===== src/rtl/store_sequencer_if.sv =====
// Request/memory-write bundle between the control FSM, the store sequencer and the memory port.
// Store-op encodings are provided here when the decoder has not already defined them.
`ifndef STORE_OP_WIDTH
`define STORE_OP_WIDTH 2
`endif
`ifndef STORE_OP_SB
`define STORE_OP_SB 2'd0
`endif
`ifndef STORE_OP_SH
`define STORE_OP_SH 2'd1
`endif
`ifndef STORE_OP_SW
`define STORE_OP_SW 2'd2
`endif

interface store_sequencer_if #(
  parameter int XLEN = 32
);
  logic                       req_valid;
  logic                       req_ready;
  logic [`STORE_OP_WIDTH-1:0] req_storeop;
  logic [XLEN-1:0]            req_addr;
  logic [XLEN-1:0]            req_data;
  logic                       mem_valid;
  logic                       mem_ready;
  logic [XLEN-1:0]            mem_addr;
  logic [XLEN-1:0]            mem_wdata;
  logic [3:0]                 mem_wstrb;
  logic                       done;
  logic                       err_misaligned;

  // Environment side: control FSM issues requests, memory accepts beats.
  modport master (
    output req_valid, req_storeop, req_addr, req_data, mem_ready,
    input  req_ready, mem_valid, mem_addr, mem_wdata, mem_wstrb, done, err_misaligned
  );

  modport slave (
    input  req_valid, req_storeop, req_addr, req_data, mem_ready,
    output req_ready, mem_valid, mem_addr, mem_wdata, mem_wstrb, done, err_misaligned
  );
endinterface


===== src/rtl/store_sequencer.sv =====
// Store sequencer: drives one decoded SB/SH/SW store onto the word-wide memory write port.
// Macro KIANV_STORE_SPLIT_EN splits word-crossing stores into two beats; otherwise they are rejected.
module store_sequencer #(
  parameter int XLEN = 32
) (
  input logic              clk,
  input logic              rst,
  store_sequencer_if.slave bus
);

  typedef enum logic [1:0] {IDLE, WR0, WR1, DONE} state_e;

  state_e          state_q, state_d;
  logic            mem_valid_q, mem_valid_d;
  logic [XLEN-1:0] mem_addr_q, mem_addr_d;
  logic [XLEN-1:0] mem_wdata_q, mem_wdata_d;
  logic [3:0]      mem_wstrb_q, mem_wstrb_d;
  logic            err_q, err_d;
`ifdef KIANV_STORE_SPLIT_EN
  logic            cross_q, cross_d;
  logic [XLEN-1:0] addr1_q, addr1_d;
  logic [XLEN-1:0] wdata1_q, wdata1_d;
  logic [3:0]      wstrb1_q, wstrb1_d;
`endif

  logic [1:0]      off;
  logic [2:0]      size;
  logic [3:0]      mask;
  logic            crosses;
  logic [XLEN-1:0] addr0;
  logic [XLEN-1:0] wdata0;
  logic [3:0]      wstrb0;

  function automatic logic [2:0] op_size(input logic [`STORE_OP_WIDTH-1:0] op);
    case (op)
      `STORE_OP_SB: op_size = 3'd1;
      `STORE_OP_SH: op_size = 3'd2;
      default:      op_size = 3'd4;
    endcase
  endfunction

  function automatic logic [3:0] size_mask(input logic [2:0] sz);
    case (sz)
      3'd1:    size_mask = 4'b0001;
      3'd2:    size_mask = 4'b0011;
      default: size_mask = 4'b1111;
    endcase
  endfunction

  // Beat-0 image is computed straight from the request so it can be registered at acceptance.
  always_comb begin
    off     = bus.req_addr[1:0];
    size    = op_size(bus.req_storeop);
    mask    = size_mask(size);
    crosses = (({1'b0, off} + size) > 3'd4);
    addr0   = {bus.req_addr[XLEN-1:2], 2'b00};
    wdata0  = bus.req_data << {off, 3'b000};
    wstrb0  = mask << off;
  end

  always_comb begin
    state_d     = state_q;
    mem_valid_d = mem_valid_q;
    mem_addr_d  = mem_addr_q;
    mem_wdata_d = mem_wdata_q;
    mem_wstrb_d = mem_wstrb_q;
    err_d       = 1'b0;
`ifdef KIANV_STORE_SPLIT_EN
    cross_d     = cross_q;
    addr1_d     = addr1_q;
    wdata1_d    = wdata1_q;
    wstrb1_d    = wstrb1_q;
`endif
    case (state_q)
      IDLE: begin
        if (bus.req_valid) begin
`ifdef KIANV_STORE_SPLIT_EN
          state_d     = WR0;
          mem_valid_d = 1'b1;
          mem_addr_d  = addr0;
          mem_wdata_d = wdata0;
          mem_wstrb_d = wstrb0;
          cross_d     = crosses;
          addr1_d     = addr0 + XLEN'(4);
          wdata1_d    = bus.req_data >> {(3'd4 - {1'b0, off}), 3'b000};
          wstrb1_d    = mask >> (3'd4 - {1'b0, off});
`else
          if (crosses) begin
            state_d = DONE;
            err_d   = 1'b1;
          end else begin
            state_d     = WR0;
            mem_valid_d = 1'b1;
            mem_addr_d  = addr0;
            mem_wdata_d = wdata0;
            mem_wstrb_d = wstrb0;
          end
`endif
        end
      end
      WR0: begin
        if (bus.mem_ready) begin
`ifdef KIANV_STORE_SPLIT_EN
          if (cross_q) begin
            state_d     = WR1;
            mem_addr_d  = addr1_q;
            mem_wdata_d = wdata1_q;
            mem_wstrb_d = wstrb1_q;
          end else begin
            state_d     = DONE;
            mem_valid_d = 1'b0;
          end
`else
          state_d     = DONE;
          mem_valid_d = 1'b0;
`endif
        end
      end
`ifdef KIANV_STORE_SPLIT_EN
      WR1: begin
        if (bus.mem_ready) begin
          state_d     = DONE;
          mem_valid_d = 1'b0;
        end
      end
`endif
      DONE:    state_d = IDLE;
      default: state_d = IDLE;
    endcase
  end

  always_ff @(posedge clk) begin
    if (rst) begin
      state_q     <= IDLE;
      mem_valid_q <= 1'b0;
      mem_addr_q  <= '0;
      mem_wdata_q <= '0;
      mem_wstrb_q <= '0;
      err_q       <= 1'b0;
    end else begin
      state_q     <= state_d;
      mem_valid_q <= mem_valid_d;
      mem_addr_q  <= mem_addr_d;
      mem_wdata_q <= mem_wdata_d;
      mem_wstrb_q <= mem_wstrb_d;
      err_q       <= err_d;
    end
  end

`ifdef KIANV_STORE_SPLIT_EN
  always_ff @(posedge clk) begin
    if (rst) begin
      cross_q <= 1'b0;
    end else begin
      cross_q <= cross_d;
    end
    addr1_q  <= addr1_d;
    wdata1_q <= wdata1_d;
    wstrb1_q <= wstrb1_d;
  end
`endif

  assign bus.req_ready      = (state_q == IDLE);
  assign bus.mem_valid      = mem_valid_q;
  assign bus.mem_addr       = mem_addr_q;
  assign bus.mem_wdata      = mem_wdata_q;
  assign bus.mem_wstrb      = mem_wstrb_q;
  assign bus.done           = (state_q == DONE);
  assign bus.err_misaligned = err_q;

endmodule


===== src/flat_wrapper.sv =====
// flat-port wrapper written by rule: the top's interface ports become plain ports
module store_sequencer_flat 
#(
  parameter int XLEN = 32
)
  (clk, rst, bus_req_valid, bus_req_storeop, bus_req_addr, bus_req_data, bus_mem_ready, bus_req_ready, bus_mem_valid, bus_mem_addr, bus_mem_wdata, bus_mem_wstrb, bus_done, bus_err_misaligned);
  store_sequencer_if #(.XLEN(XLEN)) bus_i ();
  input logic clk;
  input logic rst;
  input wire logic [$bits(bus_i.req_valid)-1:0] bus_req_valid;
  input wire logic [$bits(bus_i.req_storeop)-1:0] bus_req_storeop;
  input wire logic [$bits(bus_i.req_addr)-1:0] bus_req_addr;
  input wire logic [$bits(bus_i.req_data)-1:0] bus_req_data;
  input wire logic [$bits(bus_i.mem_ready)-1:0] bus_mem_ready;
  output wire logic [$bits(bus_i.req_ready)-1:0] bus_req_ready;
  output wire logic [$bits(bus_i.mem_valid)-1:0] bus_mem_valid;
  output wire logic [$bits(bus_i.mem_addr)-1:0] bus_mem_addr;
  output wire logic [$bits(bus_i.mem_wdata)-1:0] bus_mem_wdata;
  output wire logic [$bits(bus_i.mem_wstrb)-1:0] bus_mem_wstrb;
  output wire logic [$bits(bus_i.done)-1:0] bus_done;
  output wire logic [$bits(bus_i.err_misaligned)-1:0] bus_err_misaligned;
  assign bus_i.req_valid = bus_req_valid;
  assign bus_i.req_storeop = bus_req_storeop;
  assign bus_i.req_addr = bus_req_addr;
  assign bus_i.req_data = bus_req_data;
  assign bus_i.mem_ready = bus_mem_ready;
  assign bus_req_ready = bus_i.req_ready;
  assign bus_mem_valid = bus_i.mem_valid;
  assign bus_mem_addr = bus_i.mem_addr;
  assign bus_mem_wdata = bus_i.mem_wdata;
  assign bus_mem_wstrb = bus_i.mem_wstrb;
  assign bus_done = bus_i.done;
  assign bus_err_misaligned = bus_i.err_misaligned;
  store_sequencer #(.XLEN(XLEN)) u_core (.clk(clk), .rst(rst), .bus(bus_i));
endmodule

===== config.mk =====
export PLATFORM = ihp-sg13g2
export DESIGN_NAME = store_sequencer_flat
export DESIGN_NICKNAME = d
export VERILOG_FILES = /design/src/rtl/store_sequencer_if.sv /design/src/rtl/store_sequencer.sv /design/src/flat_wrapper.sv
export SDC_FILE = /design/constraint.sdc
export NUM_CORES = 1
export LEC_CHECK = 0
export ABC_AREA = 1
export BUFFER_PORTS_ARGS = -buffer_cell sg13g2_buf_2
export CORE_ASPECT_RATIO = 0.5
export CORE_MARGIN = 24
export CORE_UTILIZATION = 53
export DETAILED_ROUTE_END_ITERATION = 8
export PLACE_DENSITY_LB_ADDON = 0.25
export SLEW_MARGIN = 20
export SYNTH_ARGS = -nofsm -noshare
export SYNTH_HDL_FRONTEND = slang
export SYNTH_SLANG_ARGS = --single-unit

===== constraint.sdc =====
create_clock -name clk -period 1.2 [get_ports clk]
set_clock_uncertainty 0.1 [all_clocks]
set_input_delay 0.06 -clock clk [delete_from_list [all_inputs] [get_ports clk]]
set_output_delay 0.06 -clock clk [all_outputs]
set_load 0.01 [all_outputs]

==> key figures, run 1 <==
Drt
  – Antenna Nets Post-Route: 0
  – DRT Metal2 WL: 12000 um
  – Uppermost layer routed: Metal4
  – DRT iter0 DRCs: approximately 330
  – WL Metal4: between 1000 and 1500 um
  – Vias: ~4400
  – WL per Instance: about 26 um
  – Drt drc: 0
  – Via-per-instance ratio: 5.24
  – Pre-antenna DRT Iters: 5
  – Wire length on Metal3: 8160 um
  – WL final: around 21000 um

Worst setup path
  – CP peak stage delay: between 0.15 and 0.2 ns
  – Top cell by count, worst path: nor2_1
  – Cell family with most CP delay: simple AND/OR/NAND/NOR gates
  – Crit. End Element: flop
  – Reg2Reg Setup Slack: around 0.020 ns
  – Worst EP required: ~1.3 ns
  – Critical Path Fanout Max: 8
  – Worst EP arrival: 1.25 ns
  – Critical-path top delay cell: dfrbpq_1
  – Buf/Inv on CP: 3
  – Critical path type: reg2reg
  – Startpoint Class: flop
  – CP cell instances: nor2_1 -> and2_2 -> nand2_2 -> buf_8 -> inv_8 -> buf_1 -> nor2_1 -> nor2_1

Status
  – Run status: complete, but fails checks
  – Failing checks: hold timing, fanout limit

GRT
  – Pin count of the biggest net entering global routing: 17
  – Vias in the first global route: ~4400
  – GRT Total Usage: 10.0%
  – Initial antenna violation count: 0
  – First-pass GRT wire length: 31900 um
  – Congestion Overflow GR: 0

STA
  – Worst-Margin Slew: roughly 0.2 ns
  – FMAX: ~850 MHz
  – Hold_ws: -0.00657 ns
  – Fin crit share: 98.4%
  – Max-fanout violation count: 1
  – Final hold vios: 1
  – Final Max Tran Viols: 0
  – Worst relative slew slack: around 90%
  – Setup-failing EPs final: 0
  – Fin crit period: ~1.2 ns

Place
  – GPL Wtd Cong: about 0.56
  – Port-buffer cells: about 140
  – DP HPWL: 14500 um

Clock network
  – Max Root-Sink Buffers: 2
  – Max H-tree Level: 4
  – Clk sinks: 70
  – TritonCTS buffer count: 17
  – Clock Latency Late Sink: between 0.2 and 0.3 ns
  – CTS tree: built
  – Clock-pin slew on the worst setup and hold paths: about 0.030 ns
  – Clk root buf: buf_8

Floorplan
  – Top Ports: 142
  – Initial Util: roughly 56%
  – Core Region: 13200 sq um
  – Die footprint: roughly 28000 sq um
  – Tap cells: 0
  – DIE WIDTH: 215 um
  – Num rows: 21
  – Die Ht: 132 um

Min path
  – Hold crit path type: in2reg

Job
  – Max-cap viol count: 0

Yosys
  – Mux contribution to synthesized area: 0%
  – Synth Warn #: 1
  – Sequential area share after synthesis: between 40% and 50%
  – Syn Inst Count: just over 500
  – Xor and xnor area share after synthesis: 0%
  – Yosys cell types: 23
  – Synthesis-stage register bit count: 70
  – Complex-gate fraction of the synthesized area: under 10%
  – Top FF cell, synth: dfrbpq_1
  – Post-synthesis simple-gate area fraction: between 40% and 50%
  – Post-Syn Area: ~7400 sq um
  – Syn avg cell area: between 10 and 15 sq um
  – Largest family of logic cells by synthesized area: simple AND/OR/NAND/NOR gates

Power
  – Pwr dens: roughly 660 nW/um^2
  – Leakage power total: 233 nW
  – Total power: between 0.007 and 0.008 W
  – Max VDD drop: approximately 11 mV

Layout
  – Layout fillers: 487
  – Share of cells above drive strength 1: 30.0%
  – Inserted Diodes: 0
  – Nets: roughly 900
  – Layout area overhead: 50.9%
[sequential cells by signal, indices dropped and copies added (netlist names)]
signal	count
u_core.bus.err_misaligned	1
u_core.bus.mem_addr	30
u_core.state_q	2
u_core.bus.mem_valid	1
u_core.bus.mem_wstrb	4
u_core.bus.mem_wdata	32
[layout by cell type (no fill, tap or decap), drive strengths merged, types with 7 or more instances in the layout]
cell type	netlist	routed
dfrbpq	70	70
nand3	31	31
a21oi	11	11
nor2	125	125
nand2b	17	17
a22oi	7	7
tiehi	1	70
nor2b	8	8
buf	38	215
nand2	153	153
inv	11	21
dlygate4sd3	0	70
nand3b	30	30
[logic make-up (layout without fill, tap and decap cells)]
| kind of cell | Yosys count | in the layout |
|---|---|---|
| DFF | 70 | 70 |
| other | 2 | 72 |
| and+or+nand+nor | 366 | 366 |
| AOI/OAI and AO/OA | 20 | 20 |
| buffers and inverters | 49 | 306 |
[per-stage QoR]
| step | TNS [ns] | cell area (sq um) | setup slack (ns) | utilization (%) | std cells |
|---|---|---|---|---|---|
| after floorplan | 0 | 7900 | 0.0867 | - | 577 |
| after global placement | 0 | 9160 | 0.0321 | 69.3 | 734 |
| after detailed placement | -0.0256 | 9160 | -0.0108 | 69.3 | 734 |
| after CTS | 0 | 11100 | 0.0153 | 84.1 | 831 |
| after global routing | -0.211 | 11200 | -0.0407 | 84.4 | 834 |
| final | 0 | 11200 | 0.0198 | 84.4 | 834 |
[synthesized netlist by cell type, types with 2 or more instances]
| master | instances | area share [%] |
|---|---|---|
| a21oi_1 | 11 | 1.4 |
| a22oi_1 | 7 | 1.0 |
| buf_1 | 13 | 1.3 |
| buf_2 | 13 | 1.6 |
| buf_8 | 11 | 3.5 |
| dfrbpq_1 | 70 | 46 |
| inv_1 | 10 | 0.74 |
| nand2_1 | 136 | 13 |
| nand2_2 | 17 | 2.5 |
| nand2b_1 | 2 | 0.25 |
| nand2b_2 | 15 | 2.9 |
| nand3_1 | 31 | 3.8 |
| nand3b_1 | 30 | 5.2 |
| nor2_1 | 91 | 8.9 |
| nor2_2 | 34 | 5.0 |
| nor2b_1 | 8 | 0.98 |
| o21ai_1 | 2 | 0.25 |
[worst register-to-register path, stage by stage, from the launching register on]
cell	delay, ns
dfrbpq_1	0.18
nor2_1	0.09
and2_2	0.17
nand2_2	0.09
buf_8	0.11
inv_8	0.04
buf_1	0.13
nor2_1	0.07
nor2_1	0.07
[area by class of cell]
cell class | count | area, sq um | share of cell area (%)
clock inverters | 10 | 54.4 | 0.488
tie cells | 72 | 523 | 4.68
repair buffers | 268 | 2930 | 26.3
inverters | 11 | 72.6 | 0.651
flip-flops and latches | 70 | 3430 | 30.7
clock buffers | 17 | 749 | 6.72
multi-input cells | 386 | 3390 | 30.4
[where the power goes]
group	switching [W]	internal [W]	total, W
sequential	0.0000567	0.00338	0.00344
combinational	0.000545	0.000522	0.00107
clock	0.000855	0.00202	0.00287
total	0.00146	0.00592	0.00737
[what timing repair did]
item | CTS | global route
hold endpoints to repair | 58 | 1
pin swaps | 0 | 1
hold buffers | 70 | 1
gates resized for setup | 2 | 8
setup endpoints to repair | 8 | 55
setup buffers | 0 | 3
gates cloned | 0 | 0
[path summary, 6_finish.rpt]
| check | start | end | depth (start not counted) |
|---|---|---|---|
| worst max-delay path | u_core.state_q[1] | u_core.bus.mem_addr[4] | 8 |
| worst min-delay path | bus_req_data[21] | u_core.bus.mem_wdata[29] | 5 |
| worst max register to register | u_core.state_q[1] | u_core.bus.mem_addr[4] | 8 |
| worst min register to register | u_core.bus.mem_valid | u_core.bus.mem_valid | 2 |
[metal layers]
metal   vias to the layer above  track usage [%]
Metal5                        -                0
Metal4                        0            0.311
Metal3                      160             14.0
Metal2                     1997             27.4
Metal1                     2217                -
No activity file was read; power rests on OpenSTA's default activity.
==> inputs of run 2 (changes only) <==
--- a/config.mk
+++ b/config.mk
@@ -9,7 +9,7 @@
 export BUFFER_PORTS_ARGS = -buffer_cell sg13g2_buf_2
 export CORE_ASPECT_RATIO = 0.5
 export CORE_MARGIN = 24
-export CORE_UTILIZATION = 53
+export CORE_UTILIZATION = 57
 export DETAILED_ROUTE_END_ITERATION = 8
 export PLACE_DENSITY_LB_ADDON = 0.25
 export SLEW_MARGIN = 20
==> constraint.sdc (replaced) <==
create_clock -name clk -period 1.4 [get_ports clk]
set_clock_uncertainty 0.1 [all_clocks]
set_input_delay 0.07 -clock clk [delete_from_list [all_inputs] [get_ports clk]]
set_output_delay 0.07 -clock clk [all_outputs]
set_load 0.01 [all_outputs]
==> key figures, run 2 (same netlist as run 1, synthesis figures left out) <==
Drt
  – WL final: 23900 um (was 21300 um)
  – Vias: 4733 (was 4374)
  – Pre-antenna DRT Iters: 5 (unchanged)
  – DRT iter0 DRCs: 399 (was 333)
  – Via-per-instance ratio: 5.68 (was 5.24)
  – Drt drc: 0 (unchanged)
  – WL per Instance: 28.7 um (was 25.5 um)
  – Antenna Nets Post-Route: 0 (unchanged)

Place
  – GPL Wtd Cong: 0.580 (was 0.558)
  – Placed inst area: 9150 sq um (was 9160 sq um)
  – Pre-CTS setup slack: 0.0994 ns (was -0.0108 ns)
  – DP HPWL: 14600 um (was 14500 um)
  – Port-buffer cells: 139 (unchanged)
  – Placed Cells: 735 (was 734)

GRT
  – Initial antenna violation count: 0 (unchanged)
  – Metal3 Usage GRT: 15.7% (was 14.0%)
  – Vias in the first global route: 4580 (was 4438)
  – Congestion Overflow GR: 0 (unchanged)
  – GRT busiest layer: Metal2 (unchanged)
  – Pin count of the biggest net entering global routing: 17 (unchanged)
  – First-pass GRT wire length: 34400 um (was 31900 um)
  – Metal4 Usage GRT: 0.966% (was 0.311%)
  – GRT Total Usage: 11.4% (was 10.0%)
  – Grt Metal2 use: 31.3% (was 27.4%)

STA
  – Fin crit share: ~100%
  – Setup-failing EPs final: 0 (unchanged)
  – Final Max Tran Viols: 0 (unchanged)
  – FMAX: 717 MHz
  – Worst relative slew slack: 89.7% (was 92.0%)
  – Fin crit period: approximately 1.4 ns
  – Worst-Margin Slew: 0.258 ns (was 0.200 ns)
  – Max-fanout violation count: 1 (unchanged)
  – Final hold vios: 0 (was 1)
  – PnR worst setup slack: 0.00446 ns (was 0.0198 ns)

Power
  – Pwr dens: 573 nW/um^2 (was 661 nW/um^2)
  – Total power: 0.00637 W (was 0.00737 W)
  – Max VDD drop: 8.57 mV (was 10.9 mV)
  – Leakage power total: 187 nW (was 233 nW)

Floorplan
  – Die Ht: 129 um (was 132 um)
  – Die footprint: 26900 sq um (was 28300 sq um)
  – Num rows: 20 (was 21)
  – Tap cells: 0 (unchanged)
  – Core Region: 12200 sq um (was 13200 sq um)
  – DIE WIDTH: 209 um (was 215 um)
  – Initial Util: 60.8% (was 55.9%)
  – Top Ports: 142 (unchanged)

Layout
  – Nets: 895 (was 896)
  – Layout area overhead: 50.5% (was 50.9%)
  – Non-Filler Instances: 833 (was 834)
  – Max FFs per register: 32 (unchanged)
  – Most frequent cells in the layout: buf_2 (150), nand2_1 (136), nor2_1 (91), dlygate4sd3_1 (71) (was buf_2 (159), nand2_1 (135), nor2_1 (91))
  – Share of cells above drive strength 1: 28.8% (was 30.0%)
  – Inserted Diodes: 0 (unchanged)
  – Most common cell after layout, fill and taps aside: buf_2 (unchanged)
  – Design area: 11100 sq um (was 11200 sq um)

Min path
  – Hold Startpoint: bus_req_data[1] (was bus_req_data[21])
  – Hold crit path type: in2reg (unchanged)
  – Hold Path Sink: u_core.bus.mem_wdata[1] (was u_core.bus.mem_wdata[29])
  – Hold Path Depth: 4 (was 5)

Status
  – Run status: complete, but fails checks (unchanged)
  – Failing checks: fanout limit (was hold timing, fanout limit)

Worst setup path
  – Reg2reg end: u_core.bus.mem_addr[6] (was u_core.bus.mem_addr[4])
  – Worst EP arrival: 1.48 ns (was 1.25 ns)
  – Worst EP required: 1.48 ns (was 1.27 ns)
  – Critical path type: in2reg (was reg2reg)
  – Top cell by count, worst path: buf_2 (was nor2_1)
  – Cell family with most CP delay: buffers and inverters (was simple AND/OR/NAND/NOR gates)
  – CP cell instances: dlygate4sd3_1 -> buf_2 -> inv_1 -> nor2_2 -> nor2_2 -> buf_2 -> buf_2 -> buf_1 -> nand3b_1 -> nand2_1 -> nor2_1 (was nor2_1 -> and2_2 -> nand2_2 -> buf_8 -> inv_8 -> buf_1 -> nor2_1 -> nor2_1)
  – Startpoint Class: input port (was flop)
  – Crit. End Element: flop (unchanged)
  – Buf/Inv on CP: 6 (was 3)
  – R2r worst-path depth: 7 (was 8)
  – Reg2Reg Setup Slack: 0.04 ns (was 0.02 ns)
  – Critical Path Fanout Max: 7 (was 8)
  – Setup crit start: bus_req_storeop[1] (was u_core.state_q[1])
  – Critical-path top delay cell: dlygate4sd3_1 (was dfrbpq_1)
  – CP peak stage delay: 0.37 ns (was 0.18 ns)
  – Worst r2r src: u_core.state_q[0] (was u_core.state_q[1])

Job
  – Max-cap viol count: 0 (unchanged)

Clock network
  – Clk sinks: 70 (unchanged)
  – Clock Latency Late Sink: 0.29 ns (about the same)
  – CTS tree: built (unchanged)
  – Max H-tree Level: 4 (unchanged)
  – Clk root buf: buf_8 (unchanged)
  – Post-CTS setup buffers: 0 (unchanged)
  – TritonCTS buffer count: 17 (unchanged)
  – Clock-pin slew on the worst setup and hold paths: 0.03 ns (about the same)
  – Max Root-Sink Buffers: 2 (unchanged)
## run 2: changes by cell type in the layout (fill, tap and decap cells not counted)
cell           before  now
and2_1              0    1
and2_2              1    0
buf_1              34   40
buf_2             159  150
buf_4               2    5
buf_8               4    2
dlygate4sd3_1      70   71
nand2_1           135  136
nand2_2            18   17
## run 2: power breakdown
part | switching (W) | internal (W) | total, W
clock network | 0.000750 | 0.00173 | 0.00248
logic | 0.000498 | 0.000443 | 0.000941
registers | 0.0000549 | 0.00290 | 0.00295
## run 2: worst max path at each step
stage / end / slack (ns) / cells past startpoint
final: u_core.bus.mem_addr[6] / 0.004 / 11
after detailed placement: u_core.bus.mem_addr[22] / 0.1 / 7
after floorplan: u_core.bus.mem_wdata[17] / 0.29 / 9
after global placement: u_core.bus.mem_addr[22] / 0.14 / 7
after CTS: u_core.bus.mem_addr[14] / 0.05 / 7
after global routing: u_core.bus.mem_addr[6] / -0.06 / 11
## run 2: per-layer routing
layer / vias up / wire length, um
Metal4: 8 / 2400
Metal3: 340 / 9270
Metal1: 2217 / -
Metal5: - / 109
Metal2: 2168 / 12100
## run 2: worst min-delay path, delay by kind of cell
kind	cells	cell delay, ns
AOI/OAI and AO/OA	1	0.06
buffers and inverters	1	0.08
and+or+nand+nor	2	0.15
## run 2: stage by stage
stage	utilization [%]	setup TNS [ns]	hold slack (ns)
2_1_floorplan	-	0	0.124
3_3_place_gp	75.3	0	0.113
3_5_place_dp	75.3	0	0.112
4_1_cts	91.4	0	0.00221
5_1_grt	91.5	-0.0572	0.0190
6_report	91.5	0	0.00271
## run 2: final cells by class
cell class	instances	area, sq um
Tie cell	72	523
Multi-Input combinational cell	386	3390
Fill cell	313	1030
Sequential cell	70	3430
Clock inverter	10	54.4
Timing Repair Buffer	267	2910
Clock buffer	17	749
Inverter	11	72.6
## run 2: what timing repair did
action | CTS | global route
setup endpoints to repair | 0 | 18
resized for setup | 0 | 5
hold buffers | 71 | 0
hold endpoints to repair | 56 | 0
==> inputs of run 3 (changes only) <==
--- a/config.mk
+++ b/config.mk
@@ -9,7 +9,8 @@
 export BUFFER_PORTS_ARGS = -buffer_cell sg13g2_buf_2
 export CORE_ASPECT_RATIO = 0.5
 export CORE_MARGIN = 24
-export CORE_UTILIZATION = 57
+export CORE_UTILIZATION = 58
+export CTS_BUF_LIST = sg13g2_buf_8
 export DETAILED_ROUTE_END_ITERATION = 8
 export PLACE_DENSITY_LB_ADDON = 0.25
 export SLEW_MARGIN = 20
==> constraint.sdc (replaced) <==
create_clock -name clk -period 1.8 [get_ports clk]
set_clock_uncertainty 0.1 [all_clocks]
set_input_delay 0.09 -clock clk [delete_from_list [all_inputs] [get_ports clk]]
set_output_delay 0.09 -clock clk [all_outputs]
set_load 0.01 [all_outputs]
==> key figures, run 3 (same netlist as run 1, synthesis figures left out) <==
Worst setup path
  – Top cell by count, worst path: buf_1 (was buf_2)
  – Critical-path top delay cell: and2_1 (was dlygate4sd3_1)
  – Worst r2r src: u_core.state_q[0] (unchanged)
  – Crit. End Element: flop (unchanged)
  – CP cell instances: nor2_1 -> and2_1 -> buf_1 -> buf_1 -> buf_1 -> nand3b_1 -> nand2_1 -> nor2_1 (was dlygate4sd3_1 -> buf_2 -> inv_1 -> nor2_2 -> nor2_2 -> buf_2 -> buf_2 -> buf_1 -> nand3b_1 -> nand2_1 -> nor2_1)
  – Reg2reg end: u_core.bus.mem_addr[13] (was u_core.bus.mem_addr[6])
  – Worst EP arrival: 1.55 ns (was 1.48 ns)
  – Worst EP required: 1.81 ns (was 1.48 ns)
  – Critical Path Fanout Max: 8 (was 7)
  – Startpoint Class: flop (was input port)
  – Critical path type: reg2reg (was in2reg)
  – Reg2Reg Setup Slack: 0.26 ns (was 0.04 ns)
  – R2r worst-path depth: 8 (was 7)
  – CP peak stage delay: 0.21 ns (was 0.37 ns)

Job
  – Max-cap viol count: 0 (unchanged)

STA
  – Worst-Margin Slew: 0.236 ns (was 0.258 ns)
  – Hold_ws: 0.0133 ns (was 0.00271 ns)
  – FMAX: ~650 MHz
  – Max-fanout violation count: 1 (unchanged)
  – Setup-failing EPs final: 0 (unchanged)
  – Worst relative slew slack: 90.6% (was 89.7%)
  – Setup_tns: 0 ns (unchanged)
  – RSZ-0062 raised after global routing: no
  – Final Max Tran Viols: 0 (unchanged)
  – Fin crit period: roughly 1.5 ns
  – Fin crit share: between 80 and 90%
  – Final hold vios: 0 (unchanged)

Drt
  – Antenna Nets Post-Route: 0 (unchanged)
  – Vias: 3818 (was 4733)
  – Via-per-instance ratio: 5.04 (was 5.68)
  – Pre-antenna DRT Iters: 4 (was 5)
  – Drt drc: 0 (unchanged)
  – DRT Metal2 WL: 9250 um (was 12100 um)
  – WL final: 17800 um (was 23900 um)
  – Uppermost layer routed: Metal4 (was Metal5)
  – WL per Instance: 23.5 um (was 28.7 um)
  – DRT iter0 DRCs: 164 (was 399)
  – Wire length on Metal3: 7930 um (was 9270 um)
  – WL Metal4: 582 um (was 2400 um)

Status
  – Run status: complete, but fails checks (unchanged)
  – Failing checks: fanout limit (unchanged)

Floorplan
  – Core Region: 12000 sq um (was 12200 sq um)
  – Initial Util: 61.4% (was 60.8%)
  – Tap cells: 0 (unchanged)
  – DIE WIDTH: 208 um (was 209 um)
  – Top Ports: 142 (unchanged)
  – Die Ht: 128 um (was 129 um)
  – Die footprint: 26500 sq um (was 26900 sq um)
  – Num rows: 20 (unchanged)

Power
  – Leakage power total: 211 nW (was 187 nW)
  – Pwr dens: 418 nW/um^2 (was 573 nW/um^2)
  – Max VDD drop: 12.5 mV (was 8.57 mV)
  – Total power: 0.00399 W (was 0.00637 W)

GRT
  – Pin count of the biggest net entering global routing: 17 (unchanged)
  – Vias in the first global route: 3890 (was 4580)
  – Congestion Overflow GR: 0 (unchanged)
  – GRT Total Usage: 8.88% (was 11.4%)
  – Initial antenna violation count: 0 (unchanged)
  – First-pass GRT wire length: 26500 um (was 34400 um)

Layout
  – Most common cell after layout, fill and taps aside: buf_2 (unchanged)
  – Inserted Diodes: 0 (unchanged)
  – Layout area overhead: 29.2% (was 50.5%)
  – Share of cells above drive strength 1: 30.0% (was 28.8%)
  – Max FFs per register: 32 (unchanged)
  – Design area: 9550 sq um (was 11100 sq um)
  – Nets: 819 (was 895)
  – Most frequent cells in the layout: buf_2 (143), nand2_1 (136), nor2_1 (91), dfrbpq_1 (70), tiehi (70) (was buf_2 (150), nand2_1 (136), nor2_1 (91), dlygate4sd3_1 (71))
  – Layout fillers: 556 (was 313)

Clock network
  – Max Root-Sink Buffers: 2 (unchanged)
  – CTS Hold Buffers Added: 4 (was 71)
  – Post-cts sizing count: 0 (unchanged)
  – Max H-tree Level: 4 (unchanged)
  – TritonCTS buffer count: 17 (unchanged)
  – Clk root buf: buf_8 (unchanged)
  – Post-CTS setup buffers: 0 (unchanged)
  – Clock-pin slew on the worst setup and hold paths: 0.03 ns (about the same)
  – CTS tree: built (unchanged)
  – Clk sinks: 70 (unchanged)
  – Clock Latency Late Sink: 0.22 ns (was 0.29 ns)

Place
  – GPL Wtd Cong: 0.562 (was 0.580)
  – DP HPWL: 14600 um (about the same)
  – Port-buffer cells: 139 (unchanged)
  – Placed inst area: 9030 sq um (was 9150 sq um)

Min path
  – Hold Path Depth: 4 (unchanged)
  – Hold Path Sink: u_core.bus.mem_addr[24] (was u_core.bus.mem_wdata[1])
  – Hold crit path type: in2reg (unchanged)
  – Hold Startpoint: bus_req_addr[24] (was bus_req_data[1])
run 3: cell count changes in the layout (fill, tap and decap cells not counted), sizes merged:
cell | before | now
dlygate4sd3 | 71 | 4
buf | 213 | 204
run 3: through the flow:
stage	setup slack (ns)	cells	util, %
2_1_floorplan	0.687	577	-
5_1_grt	0.120	757	79.3
3_3_place_gp	0.404	726	75.0
4_1_cts	0.259	757	79.3
6_report	0.261	757	79.3
3_5_place_dp	0.298	726	75.0
run 3: layer usage:
metal / GRT usage (%) / vias to the layer above
Metal1: - / 2063
Metal2: 22.3 / 1656
Metal3: 14.1 / 99
Metal4: 0.188 / 0
Metal5: 0 / -
run 3: critical path, delay by kind of cell (launching register included):
kind | cells | cell delay (ns)
simple gates | 5 | 0.57
flops | 1 | 0.20
buf+inv | 3 | 0.57
run 3: final cells by class:
type                    instances  area (sq um)  share of cell area, %
clock buffers                  17           401                   4.20
clock inverters                10          54.4                  0.570
multi-input cells             386          3390                   35.5
tie cells                      72           523                   5.47
flip-flops and latches         70          3430                   35.9
inverters                      11          72.6                  0.760
repair buffers                191          1680                   17.6
run 3: report_power, final:
| group | switching, W | internal, W |
|---|---|---|
| registers | 0.0000352 | 0.00225 |
| clock network | 0.000436 | 0.000702 |
| logic | 0.000325 | 0.000244 |
run 3: worst max path at each step:
| stage | start | to | slack, ns | cells after the start |
|---|---|---|---|---|
| 3_3_place_gp | u_core.state_q[0] | u_core.bus.mem_addr[3] | 0.40 | 8 |
| 6_report | u_core.state_q[0] | u_core.bus.mem_addr[13] | 0.26 | 8 |
| 5_1_grt | u_core.state_q[0] | u_core.bus.mem_addr[13] | 0.12 | 8 |
| 4_1_cts | u_core.state_q[0] | u_core.bus.mem_addr[13] | 0.26 | 8 |
| 2_1_floorplan | u_core.state_q[0] | u_core.bus.mem_wdata[17] | 0.69 | 9 |
| 3_5_place_dp | u_core.state_q[0] | u_core.bus.mem_addr[31] | 0.30 | 8 |
